===== src/rtl/win_filter_pkg.sv =====
`default_nettype none
// +----------------------------------------------------------------------+
// | win_filter_pkg : shared types and constants for window_filter_pipe   |
// | Revision      : 1.0                                                  |
// +----------------------------------------------------------------------+
package win_filter_pkg;

  typedef enum logic [1:0] {
    MODE_MEAN   = 2'b00,
    MODE_MEDIAN = 2'b01,
    MODE_BYPASS = 2'b10
  } mode_e;

  localparam int WIN_N      = 9;
  localparam int CENTER_IDX = 4;

  // Nine DATA_W-bit values sum to at most 9*(2^DATA_W-1), which fits DATA_W+4 bits.
  function automatic int sum_w(input int data_w);
    return data_w + 4;
  endfunction

endpackage
`default_nettype wire


===== src/rtl/window_filter_pipe_sort3.sv =====
`default_nettype none
// +----------------------------------------------------------------------+
// | sort3_u  : combinational ascending sorter of three DATA_W values      |
// | Revision : 1.0                                                       |
// +----------------------------------------------------------------------+
module sort3_u #(
  parameter int DATA_W = 8
) (
  input  logic [DATA_W-1:0] a,
  input  logic [DATA_W-1:0] b,
  input  logic [DATA_W-1:0] c,
  output logic [DATA_W-1:0] lo,
  output logic [DATA_W-1:0] mid,
  output logic [DATA_W-1:0] hi
);

  logic              w_a_lt_b;
  logic [DATA_W-1:0] w_ab_lo;
  logic [DATA_W-1:0] w_ab_hi;
  logic [DATA_W-1:0] w_hi_c_min;

  assign w_a_lt_b   = (a < b);
  assign w_ab_lo    = w_a_lt_b ? a : b;
  assign w_ab_hi    = w_a_lt_b ? b : a;
  assign lo         = (w_ab_lo < c) ? w_ab_lo : c;
  assign hi         = (w_ab_hi > c) ? w_ab_hi : c;
  // mid = max(min(a,b), min(max(a,b), c))
  assign w_hi_c_min = (w_ab_hi < c) ? w_ab_hi : c;
  assign mid        = (w_ab_lo > w_hi_c_min) ? w_ab_lo : w_hi_c_min;

endmodule
`default_nettype wire


===== src/rtl/window_filter_pipe.sv =====
`default_nettype none
// +----------------------------------------------------------------------+
// | window_filter_pipe : 3-stage 3x3 mean / median / bypass filter       |
// | Option macro WIN_FILTER_CNT_EN adds out_count (delivered results).   |
// | Revision : 1.0                                                       |
// +----------------------------------------------------------------------+
module window_filter_pipe
  import win_filter_pkg::*;
#(
  parameter int DATA_W = 8,
  parameter int ROUND  = 0
) (
  input  logic                    clk,
  input  logic                    rst_n,
  input  logic                    in_valid,
  output logic                    in_ready,
  input  logic [WIN_N*DATA_W-1:0] in_win,
  input  logic [1:0]              in_mode,
  output logic                    out_valid,
  input  logic                    out_ready,
  output logic [DATA_W-1:0]       out_data
`ifdef WIN_FILTER_CNT_EN
  ,
  output logic [31:0]             out_count
`endif
);

  localparam int                 c_sum_w     = sum_w(DATA_W);
  localparam logic [c_sum_w-1:0] c_round_add = (ROUND != 0) ? c_sum_w'(4) : '0;
  localparam logic [c_sum_w-1:0] c_div       = c_sum_w'(9);

  logic                    w_adv;

  logic                    r_s1_valid;
  logic [WIN_N*DATA_W-1:0] r_s1_win;
  logic [1:0]              r_s1_mode;

  logic [c_sum_w-1:0]      w_sum;
  logic [2:0][DATA_W-1:0]  w_row_lo;
  logic [2:0][DATA_W-1:0]  w_row_mid;
  logic [2:0][DATA_W-1:0]  w_row_hi;

  logic                    r_s2_valid;
  logic [1:0]              r_s2_mode;
  logic [c_sum_w-1:0]      r_s2_sum;
  logic [2:0][DATA_W-1:0]  r_s2_lo;
  logic [2:0][DATA_W-1:0]  r_s2_mid;
  logic [2:0][DATA_W-1:0]  r_s2_hi;
  logic [DATA_W-1:0]       r_s2_center;

  logic [DATA_W-1:0]       w_lo_max;
  logic [DATA_W-1:0]       w_hi_min;
  logic [DATA_W-1:0]       w_mid_med;
  logic [DATA_W-1:0]       w_median;
  logic [DATA_W-1:0]       w_mean;
  logic [DATA_W-1:0]       w_result;
  logic [DATA_W-1:0]       w_unused_mid_lo;
  logic [DATA_W-1:0]       w_unused_mid_hi;
  logic [DATA_W-1:0]       w_unused_med_lo;
  logic [DATA_W-1:0]       w_unused_med_hi;

  logic                    r_out_valid;
  logic [DATA_W-1:0]       r_out_data;

  function automatic logic [DATA_W-1:0] max3(input logic [2:0][DATA_W-1:0] v);
    logic [DATA_W-1:0] m;
    m = (v[0] > v[1]) ? v[0] : v[1];
    return (m > v[2]) ? m : v[2];
  endfunction

  function automatic logic [DATA_W-1:0] min3(input logic [2:0][DATA_W-1:0] v);
    logic [DATA_W-1:0] m;
    m = (v[0] < v[1]) ? v[0] : v[1];
    return (m < v[2]) ? m : v[2];
  endfunction

  // Whole pipeline moves in lock-step, so a stalled output freezes every stage.
  assign w_adv     = !r_out_valid || out_ready;
  assign in_ready  = w_adv;
  assign out_valid = r_out_valid;
  assign out_data  = r_out_data;

  always_comb begin
    w_sum = '0;
    for (int i = 0; i < WIN_N; i++) begin
      w_sum = w_sum + c_sum_w'(r_s1_win[i*DATA_W +: DATA_W]);
    end
  end

  for (genvar g = 0; g < 3; g++) begin : g_row
    sort3_u #(.DATA_W(DATA_W)) u_sort (
      .a   (r_s1_win[(3*g)*DATA_W   +: DATA_W]),
      .b   (r_s1_win[(3*g+1)*DATA_W +: DATA_W]),
      .c   (r_s1_win[(3*g+2)*DATA_W +: DATA_W]),
      .lo  (w_row_lo[g]),
      .mid (w_row_mid[g]),
      .hi  (w_row_hi[g])
    );
  end

  // Median of nine from row-sorted data: med(max of mins, med of mids, min of maxes).
  assign w_lo_max = max3(r_s2_lo);
  assign w_hi_min = min3(r_s2_hi);

  sort3_u #(.DATA_W(DATA_W)) u_mid_med (
    .a   (r_s2_mid[0]),
    .b   (r_s2_mid[1]),
    .c   (r_s2_mid[2]),
    .lo  (w_unused_mid_lo),
    .mid (w_mid_med),
    .hi  (w_unused_mid_hi)
  );

  sort3_u #(.DATA_W(DATA_W)) u_final_med (
    .a   (w_lo_max),
    .b   (w_mid_med),
    .c   (w_hi_min),
    .lo  (w_unused_med_lo),
    .mid (w_median),
    .hi  (w_unused_med_hi)
  );

  assign w_mean = DATA_W'((r_s2_sum + c_round_add) / c_div);

  always_comb begin
    w_result = r_s2_center;
    case (r_s2_mode)
      MODE_MEAN:   w_result = w_mean;
      MODE_MEDIAN: w_result = w_median;
      default:     w_result = r_s2_center;
    endcase
  end

  always_ff @(posedge clk or negedge rst_n) begin
    if (!rst_n) begin
      r_s1_valid  <= 1'b0;
      r_s1_win    <= '0;
      r_s1_mode   <= '0;
      r_s2_valid  <= 1'b0;
      r_s2_mode   <= '0;
      r_s2_sum    <= '0;
      r_s2_lo     <= '0;
      r_s2_mid    <= '0;
      r_s2_hi     <= '0;
      r_s2_center <= '0;
      r_out_valid <= 1'b0;
      r_out_data  <= '0;
    end else if (w_adv) begin
      r_s1_valid  <= in_valid;
      r_s1_win    <= in_win;
      r_s1_mode   <= in_mode;
      r_s2_valid  <= r_s1_valid;
      r_s2_mode   <= r_s1_mode;
      r_s2_sum    <= w_sum;
      r_s2_lo     <= w_row_lo;
      r_s2_mid    <= w_row_mid;
      r_s2_hi     <= w_row_hi;
      r_s2_center <= r_s1_win[CENTER_IDX*DATA_W +: DATA_W];
      r_out_valid <= r_s2_valid;
      r_out_data  <= w_result;
    end
  end

`ifdef WIN_FILTER_CNT_EN
  logic [31:0] r_count;

  always_ff @(posedge clk or negedge rst_n) begin
    if (!rst_n) begin
      r_count <= '0;
    end else if (r_out_valid && out_ready) begin
      r_count <= r_count + 32'd1;
    end
  end

  assign out_count = r_count;
`endif

endmodule
`default_nettype wire


===== config.mk =====
export PLATFORM = ihp-sg13g2
export DESIGN_NAME = window_filter_pipe
export DESIGN_NICKNAME = d
export VERILOG_FILES = /design/src/rtl/win_filter_pkg.sv /design/src/rtl/window_filter_pipe_sort3.sv /design/src/rtl/window_filter_pipe.sv
export SDC_FILE = /design/constraint.sdc
export NUM_CORES = 1
export LEC_CHECK = 0
export ABC_AREA = 1
export ABC_CLOCK_PERIOD_IN_PS = 4300
export BUFFER_PORTS_ARGS = -buffer_cell sg13g2_buf_2
export CORE_AREA = 20 20 272 275
export DETAILED_ROUTE_END_ITERATION = 8
export DIE_AREA = 0 0 292 295
export MAX_ROUTING_LAYER = Metal4
export PLACE_DENSITY = 0.65
export SLEW_MARGIN = 30
export SYNTH_ARGS = -nofsm -noshare
export SYNTH_HDL_FRONTEND = slang
export SYNTH_HIERARCHICAL = 1
export SYNTH_SLANG_ARGS = --single-unit

===== constraint.sdc =====
create_clock -name clk -period 4.3 [get_ports clk]
set_input_delay 0.215 -clock clk [delete_from_list [all_inputs] [get_ports clk]]
set_output_delay 0.215 -clock clk [all_outputs]
set_load 0.02 [all_outputs]

==> out/summary.txt, run 1 <==
Critical Path Slowest Stage Cell - sg13g2_dfrbpq_2
Post-detailed-placement cell area - 30,000 um2
Max Clock Freq - 215 MHz
WS Path Type - flop to flop
CP peak stage delay - 180 ps
Largest net degree at the start of global routing - 17
Standard cell core area - 62,700 um2
Wire length of the first global-routing pass - 102 mm
Total GRT Usage - 13.7%
Port Buf Inserts - 87
Final Skew - 22.5 ps
Final Setup Violations - 7
Clock buffer depth - 3
Avg Vias per Cell - 5.89
Final cycle utilization of the critical path - 108%
Dpl hpwl - 52.8 mm
Routability congestion estimate from global placement - 0.642
Total number of vias - 16,700
Number of well-tap cells placed - 0
WP data required - 4540 ps
Most common cell after layout, fill and taps aside - sg13g2_nand2_1
Unrepaired setup endpoints after global routing - true
Final min period - 4650 ps
IO Count - 88
DRT Pass-1 Iters - 5
Max-cap violations - 0
Drc violations - 0
Least-Margin Pin Slew - 608 ps
Fin. max-slew vios - 0
Number of hold-slack violations in the final timing report - 0
Number of antenna violations at the first check in global routing - 0
Std-Cell Rows - 66
Area growth syn-to-layout - 19.2%
Arrival time of data at the critical path endpoint - 4890 ps
Die Outline Area - 86,100 um2
Netlist area before placement - 28,000 um2
Width of the die - 292 um
Maximum level of the CTS H-tree - 5
CTS buffer count - 49
Root Buffer Master - sg13g2_buf_8
Number of max-fanout violations in the final report - 1
NumNets Final - 2,895
Commonest cells after routing, fill and taps aside - 515 x sg13g2_nand2_1, 314 x sg13g2_inv_1, 274 x sg13g2_buf_1
Most repeated library cell on the critical path - sg13g2_buf_1
Fraction of layout instances using a drive strength above 1 - 12.4%
Fillcell total - 3,710
Critical path startpoint category - flop
Status - finished, violations left
Post-Synthesis Cells - 2,385
Clock tree sinks - 179
Critical path fanouts, max - 8
Wire length on Metal2 - 34.1 mm
Post-Synthesis Net Count - 2,463
Y dimension of the die - 295 um
Slew headroom - 75.7%
Hold Path Class - input pin to flop
Wire length on Metal3 - 28.1 mm
Post-Synthesis Mean Instance Area - 11.7 um2
Warning count from the yosys run - 8
Insertion delay to the later sink of the worst-skew pair - 390 ps
Final WS setup - -353 ps
Final standard cell area without fillers - 33,300 um2
Number of DRC violations after detailed-routing iteration 0 - 852
Critical Path Sink Type - flop
Remaining antenna violation count after routing - 0
Clock slew at reported path FFs - 30 ps
Setup TNS - -2310 ps
Failing checks - max-fanout violations, negative setup slack
Via count of the first global-routing pass - 16,300
Overflow after GRT - 0
WL per Instance - 23.1 um
Metal4 wire length - 3.02 mm
TritonCTS clock tree - done
WL final - 65.3 mm
Count of inserted antenna diode cells - 0
Initial cell density of the core - 44.6%
-- state kept, by name (all words and copies together) (netlist names), 2 cells and up --
| signal | count |
|---|---|
| r_s1_win | 72 |
| r_s2_hi | 24 |
| r_s2_lo | 24 |
| r_s2_mid | 24 |
| r_s2_sum | 12 |
| out_data | 8 |
| r_s2_center | 8 |
| r_s1_mode | 2 |
| r_s2_mode | 2 |
-- per-stage QoR --
| stage | hold slack (ps) | util (%) | worst slack (ps) | std cells |
|---|---|---|---|---|
| 2_1_floorplan | 266 | - | 13.4 | 2385 |
| 3_3_place_gp | 288 | 47.8 | -91.1 | 2638 |
| 3_5_place_dp | 295 | 47.8 | -258 | 2638 |
| 4_1_cts | 0.282 | 52.7 | -163 | 2817 |
| 5_1_grt | 4.85 | 53.1 | -802 | 2828 |
| 6_report | 23.4 | 53.1 | -353 | 2828 |
-- path summary, 6_finish.rpt --
check / depth (start not counted) / slack (ps) / to / from
max: 60 / -350 / out_data[1]$_DFFE_PN0P_ / r_s2_mid[9]$_DFFE_PN0P_
min: 3 / 20 / r_s1_win[56]$_DFFE_PN0P_ / in_win[56]
max reg2reg: 60 / -350 / out_data[1]$_DFFE_PN0P_ / r_s2_mid[9]$_DFFE_PN0P_
min reg2reg: 2 / 300 / out_valid$_DFFE_PN0P_ / r_s2_valid$_DFFE_PN0P_
max in group asynchronous: 6 / 3060 / r_s2_mid[20]$_DFFE_PN0P_ / rst_n
min in group asynchronous: 2 / 250 / r_s1_win[52]$_DFFE_PN0P_ / rst_n
-- worst max-delay path, delay by kind of cell (launching register included) --
family | cells | cell delay, ps
buffers and inverters | 44 | 2900
AND/OR/NAND/NOR | 12 | 890
AO/OA/AOI/OAI | 4 | 520
flip-flops | 1 | 180
-- routing by layer --
metal | global-route usage (%) | vias to the layer above | share of wire (%)
Metal1 | - | 8719 | -
Metal2 | 24.8 | 7511 | 52
Metal3 | 15.5 | 426 | 43
Metal4 | 0.440 | 0 | 4.6
Metal5 | - | - | 0
-- what timing repair did --
action / CTS / global route
hold buffers: 50 / 6
endpoints found under the hold margin: 50 / 6
setup buffers: 67 / 7
resized for setup: 52 / 35
setup endpoints to repair: 7 / 7
pin swaps: 45 / 31
-- cell type report --
cell class / instances / area [um2] / share of cell area [%]
Multi-Input combinational cell: 1828 / 17200 / 51.6
Sequential cell: 179 / 8780 / 26.3
Timing Repair Buffer: 440 / 4020 / 12.1
Inverter: 319 / 1770 / 5.32
Clock buffer: 49 / 1500 / 4.51
Clock inverter: 13 / 70.8 / 0.212
Power of run 1 is not shown: default switching activity piles up to over one toggle a cycle in this logic, so the estimate is an artifact.
==> run 2, diff against run 1 <==
- ABC_CLOCK_PERIOD_IN_PS: 4300 -> 4900
- PLACE_DENSITY: 0.65 -> 0.63
- clock period: 4.3 -> 4.9 ns (I/O delays scaled with it)
==> run 2 against run 1 <==
  * The run ends with max-fanout violations unresolved
  * Worst hold slack improved by 20 ps
  * Core utilization decreased by 2.9 points
  * Wire length decreased by 2.4%
  * Global-route usage fell by 0.44 points
  * Critical endpoint unchanged
  * Via count down 4.9%
  * Sequential share of layout area up 1.5 points
  * Largest cell class unchanged
  * Clock-buffer cell count unchanged
  * Worst setup slack improved by 350 ps
  * Non-clock buffer count decreased by 174
==> out/summary.txt, run 2 (synthesized netlist as in run 1, its figures left out) <==
Setup TNS - 0 ps (+2310 ps)
Unrepaired setup endpoints after global routing - true
Critical Path Slowest Stage Cell - sg13g2_dfrbpq_2
Hold buffer count at cts - 0 (-100%)
Maximum level of the CTS H-tree - 5 (unchanged)
Width of the die - 292 um (unchanged)
IO Count - 88 (unchanged)
Post-route non-filler standard cell count - 2,654 (-6.2%)
Metal4 wire length - 2.31 mm (-24%)
Overflow after GRT - 0 (unchanged)
Slew headroom - 85.3% (+9.6 points)
Hold Path Class - input pin to flop
WP data required - 5150 ps (+610 ps)
Via count of the first global-routing pass - 15,600 (-4.4%)
Wire length on Metal3 - 28.8 mm (+2.3%)
CTS buffer count - 49 (unchanged)
Drc violations - 0 (unchanged)
Area growth syn-to-layout - 12.8%
DRT Pass-1 Iters - 4 (-1)
Root Buffer Master - sg13g2_buf_8
Routability congestion estimate from global placement - 0.654 (+1.7%)
Top reg by flops - r_s1_win
Count of inserted antenna diode cells - 0 (unchanged)
Number of max-fanout violations in the final report - 1 (unchanged)
Critical path startpoint category - flop
WL per Instance - 24.0 um (+4.0%)
Status - finished, violations left
Total number of vias - 15,800 (-4.9%)
Final Setup Violations - 0 (-7)
Critical path fanouts, max - 8 (unchanged)
Standard cell core area - 62,700 um2 (unchanged)
Number of hold-slack violations in the final timing report - 0 (unchanged)
WS Path Type - flop to flop
Number of antenna violations at the first check in global routing - 0 (unchanged)
NumNets Final - 2,721 (-6.0%)
Y dimension of the die - 295 um (unchanged)
Post-detailed-placement cell area - 29,200 um2 (-2.7%)
Std-Cell Rows - 66 (unchanged)
Commonest cells after routing, fill and taps aside - 511 x sg13g2_nand2_1, 314 x sg13g2_inv_1, 211 x sg13g2_nor2_1
Register-to-register setup slack - 0.8 ps (+350 ps)
Critical Path Sink Type - flop
Fin. max-slew vios - 0 (unchanged)
Initial cell density of the core - 44.6% (unchanged)
Highest signal layer in the routed design - Metal4
Worst Hold Slack - 43.4 ps (+20.0 ps)
Final Skew - 7.79 ps (-14.7 ps)
Largest net degree at the start of global routing - 17 (unchanged)
Final min period - 4900 ps (+247 ps)
Arrival time of data at the critical path endpoint - 5150 ps (+260 ps)
Max-cap violations - 0 (unchanged)
Most repeated library cell on the critical path - sg13g2_nand2_2
TritonCTS clock tree - done
Remaining antenna violation count after routing - 0 (unchanged)
Final standard cell area without fillers - 31,500 um2 (-5.4%)
WL final - 63.7 mm (-2.4%)
Number of well-tap cells placed - 0 (unchanged)
Avg Vias per Cell - 5.97 (+1.3%)
Die Outline Area - 86,100 um2 (unchanged)
Insertion delay to the later sink of the worst-skew pair - 380 ps (about the same)
Placed insts - 2,540 (-3.7%)
Wire length on Metal2 - 32.7 mm (-4.3%)
Fraction of layout instances using a drive strength above 1 - 13.0% (+0.55 points)
Clock tree sinks - 179 (unchanged)
Clock buffer depth - 3 (unchanged)
Max reg flops - 72 (unchanged)
Total GRT Usage - 13.3% (-0.44 points)
Dpl hpwl - 52.1 mm (-1.2%)
Least-Margin Pin Slew - 368 ps (-240 ps)
Wire length of the first global-routing pass - 98.3 mm (-4.0%)
Clock slew at reported path FFs - 30 ps (about the same)
Failing checks - max-fanout violations
Final cycle utilization of the critical path - 100% (-8.2 points)
Most common cell after layout, fill and taps aside - sg13g2_nand2_1
Max Clock Freq - 204 MHz (-5.0%)
Port Buf Inserts - 87 (unchanged)
Number of DRC violations after detailed-routing iteration 0 - 882 (+3.5%)
CP peak stage delay - 180 ps (about the same)
[run 2: layout make-up]
| cell class | count | area [um2] |
|---|---|---|
| Inverter | 319 | 1780 |
| Clock buffer | 49 | 1500 |
| Timing Repair Buffer | 266 | 2220 |
| Clock inverter | 13 | 70.8 |
| Multi-Input combinational cell | 1828 | 17200 |
| Sequential cell | 179 | 8780 |
| Fill cell | 3903 | 31200 |
[run 2: timing repair]
item | CTS | global route
gates resized for setup | 6 | 89
pin swaps | 7 | 58
endpoints found under the setup margin | 7 | 7
setup buffers | 6 | 48
[run 2: path summary, 6_finish.rpt]
check / start / end / depth (start not counted)
min: in_win[38] / r_s1_win[38]$_DFFE_PN0P_ / 3
max in group asynchronous: rst_n / r_s2_mid[19]$_DFFE_PN0P_ / 6
min reg2reg: r_s2_center[4]$_DFFE_PN0P_ / r_s2_center[4]$_DFFE_PN0P_ / 2
max: r_s2_mid[10]$_DFFE_PN0P_ / out_data[1]$_DFFE_PN0P_ / 62
max reg2reg: r_s2_mid[10]$_DFFE_PN0P_ / out_data[1]$_DFFE_PN0P_ / 62
min in group asynchronous: rst_n / r_s2_sum[9]$_DFFE_PN0P_ / 1
[run 2: metal layers]
layer   vias up  GRT usage, %
Metal5        -             -
Metal1     8357             -
Metal3      384          16.0
Metal4        0        0.0202
Metal2     7097          23.1
[run 2: through the flow]
stage          setup slack (ps)  utilization (%)
2_1_floorplan               613                -
3_3_place_gp               1.80             46.5
3_5_place_dp               -187             46.5
4_1_cts                    48.8             49.2
5_1_grt                    -393             50.2
6_report                  0.752             50.2
[run 2: critical path, delay by kind of cell, from the launching register on]
kind | cells | cell delay [ps]
buffers and inverters | 8 | 680
and+or+nand+nor | 48 | 3180
AOI/OAI and AO/OA | 5 | 580
xor gates and xnor gates | 1 | 110
DFF | 1 | 180
Power of run 2 is left out for the same reason.
==> run 3, diff against run 2 <==
- CORE_AREA: 20 20 272 275 -> 20 20 290 293
- CTS_CLUSTER_SIZE: not set -> 6
- DIE_AREA: 0 0 292 295 -> 0 0 310 313
- PLACE_DENSITY: 0.63 -> 0.56
==> run 3 against run 2 <==
  * The run ends with max-fanout violations, negative setup slack unresolved
  * Worst hold slack worse by 4.8 ps
  * Critical path depth shrank 1
  * Global-route usage down 1.3 points
  * Via count is 0.64% higher
  * Non-clock buffer count grew 25
  * First-iteration DRC count decreased by 18%
  * Maximum frequency shrank 0.44%
==> out/summary.txt, run 3 (synthesized netlist as in run 1, its figures left out) <==
Status - finished, violations left
Failing checks - max-fanout violations, negative setup slack
Std-Cell Rows - 71 (+7.6%)
Max Clock Freq - 203 MHz (-0.44%)
Standard cell core area - 72,400 um2 (+15%)
Clock tree sinks - 179 (unchanged)
Max reg flops - 72 (unchanged)
Critical Path Sink Type - flop
TritonCTS clock tree - done
Clock slew at reported path FFs - 30 ps (about the same)
Critical path fanouts, max - 8 (unchanged)
Placed insts - 2,537 (-0.12%)
Max-cap violations - 0 (unchanged)
Die Outline Area - 97,000 um2 (+13%)
Count of inserted antenna diode cells - 0 (unchanged)
Final cycle utilization of the critical path - 100% (+0.44 points)
Setup TNS - -21.0 ps (-21.0 ps)
Width of the die - 310 um (+6.2%)
WL final - 66.0 mm (+3.5%)
Critical path startpoint category - flop
Final design utilization - 43.8% (-6.4 points)
Area growth syn-to-layout - 13.4%
Unrepaired setup endpoints after global routing - true
Commonest cells after routing, fill and taps aside - 513 x sg13g2_nand2_1, 312 x sg13g2_inv_1, 207 x sg13g2_nor2_1
Number of well-tap cells placed - 0 (unchanged)
Clock buffer depth - 3 (unchanged)
IO Count - 88 (unchanged)
Most repeated library cell on the critical path - sg13g2_nand2_2
Remaining antenna violation count after routing - 0 (unchanged)
Largest net degree at the start of global routing - 17 (unchanged)
Final standard cell area without fillers - 31,700 um2 (+0.60%)
Wire length on Metal3 - 29.9 mm (+3.8%)
Initial cell density of the core - 38.6% (-5.9 points)
Metal4 wire length - 2.07 mm (-10%)
Maximum level of the CTS H-tree - 5 (unchanged)
NumNets Final - 2,746 (+0.92%)
CP peak stage delay - 200 ps (+20 ps)
Slew headroom - 85.7% (+0.35 points)
Final Setup Violations - 1 (+1)
DRT Pass-1 Iters - 5 (+1)
Wire length of the first global-routing pass - 101 mm (+2.4%)
Fin. max-slew vios - 0 (unchanged)
Hold Path Class - input pin to flop
Final WS setup - -21.0 ps (-21.8 ps)
Fraction of layout instances using a drive strength above 1 - 13.1% (+0.18 points)
CTS buffer count - 49 (unchanged)
Via count of the first global-routing pass - 15,600 (+0.19%)
WP data required - 5160 ps (about the same)
Avg Vias per Cell - 5.95 (-0.30%)
Root Buffer Master - sg13g2_buf_8
Number of DRC violations after detailed-routing iteration 0 - 719 (-18%)
Post-detailed-placement cell area - 29,200 um2 (about the same)
Total number of vias - 15,900 (+0.64%)
Total GRT Usage - 12.0% (-1.3 points)
Wire length on Metal2 - 34.0 mm (+4.2%)
Dpl hpwl - 53.9 mm (+3.4%)
Most common cell after layout, fill and taps aside - sg13g2_nand2_1
Arrival time of data at the critical path endpoint - 5180 ps (+30 ps)
Register-to-register setup slack - -20 ps (-20 ps)
Final min period - 4920 ps (+21.8 ps)
Y dimension of the die - 313 um (+6.1%)
Port Buf Inserts - 87 (unchanged)
WS Path Type - flop to flop
Least-Margin Pin Slew - 360 ps (-8.76 ps)
Top reg by flops - r_s1_win
Post-route non-filler standard cell count - 2,679 (+0.94%)
Number of hold-slack violations in the final timing report - 0 (unchanged)
Overflow after GRT - 0 (unchanged)
Drc violations - 0 (unchanged)
Routability congestion estimate from global placement - 0.634 (-3.1%)
Final Skew - 7.53 ps (-0.260 ps)
Insertion delay to the later sink of the worst-skew pair - 380 ps (about the same)
WL per Instance - 24.6 um (+2.5%)
Number of antenna violations at the first check in global routing - 0 (unchanged)
Critical Path Slowest Stage Cell - sg13g2_dfrbpq_2
Number of max-fanout violations in the final report - 1 (unchanged)
-- run 3: cell count changes in the layout (fill, tap and decap cells not counted), moves of 2 or more --
cell | previous run | this run
sg13g2_buf_2 | 96 | 98
sg13g2_buf_1 | 162 | 186
sg13g2_nand2_2 | 124 | 122
sg13g2_a21oi_1 | 177 | 174
sg13g2_inv_1 | 314 | 312
sg13g2_nor2_1 | 211 | 207
sg13g2_nand2_1 | 511 | 513
sg13g2_a21oi_2 | 16 | 19
sg13g2_buf_8 | 39 | 37
sg13g2_nor2_2 | 20 | 24
-- run 3: critical path: cells and delay by family (launching register included) --
kind,cells,cell delay (ps)
AO/OA/AOI/OAI,5,680
flip-flops,1,200
buffers and inverters,19,1400
AND/OR/NAND/NOR,37,2520
-- run 3: cell type report --
type	instances	area (um2)
Sequential cell	179	8780
Multi-Input combinational cell	1828	17200
Clock buffer	49	1500
Timing Repair Buffer	291	2380
Clock inverter	13	70.8
Fill cell	4712	40700
Inverter	319	1780
-- run 3: through the flow --
| stage | hold slack (ps) | setup WS [ps] |
|---|---|---|
| floorplan | 266 | 613 |
| global placement | 286 | -23.9 |
| detailed placement | 289 | -155 |
| CTS | 2.93 | 8.06 |
| global route | 0.725 | -425 |
| finish | 38.6 | -21.0 |
-- run 3: final timing paths --
kind                                       startpoint                          to  cells past startpoint
max                           r_s2_mid[9]$_DFFE_PN0P_     out_data[0]$_DFFE_PN0P_                     61
min                                        in_win[47]    r_s1_win[47]$_DFFE_PN0P_                      3
max reg2reg                   r_s2_mid[9]$_DFFE_PN0P_     out_data[0]$_DFFE_PN0P_                     61
min reg2reg                r_s2_center[7]$_DFFE_PN0P_  r_s2_center[7]$_DFFE_PN0P_                      2
max in group asynchronous                       rst_n     r_s1_win[9]$_DFFE_PN0P_                      7
min in group asynchronous                       rst_n     out_data[7]$_DFFE_PN0P_                      1
-- run 3: per-layer routing --
metal | vias to the layer above | GRT usage [%] | part of all wire (%)
Metal4 | 0 | 0 | 3.1
Metal5 | - | - | 0
Metal3 | 323 | 14.4 | 45
Metal2 | 7220 | 20.9 | 52
Metal1 | 8397 | - | -
-- run 3: timing repair --
item,4_1_cts,5_1_grt
gates resized for setup,2,99
setup buffers,7,73
hold endpoints to repair,0,1
gates cloned,0,0
hold buffers,0,1
setup endpoints to repair,7,7
pin swaps,3,63
Power of run 3 is left out for the same reason.
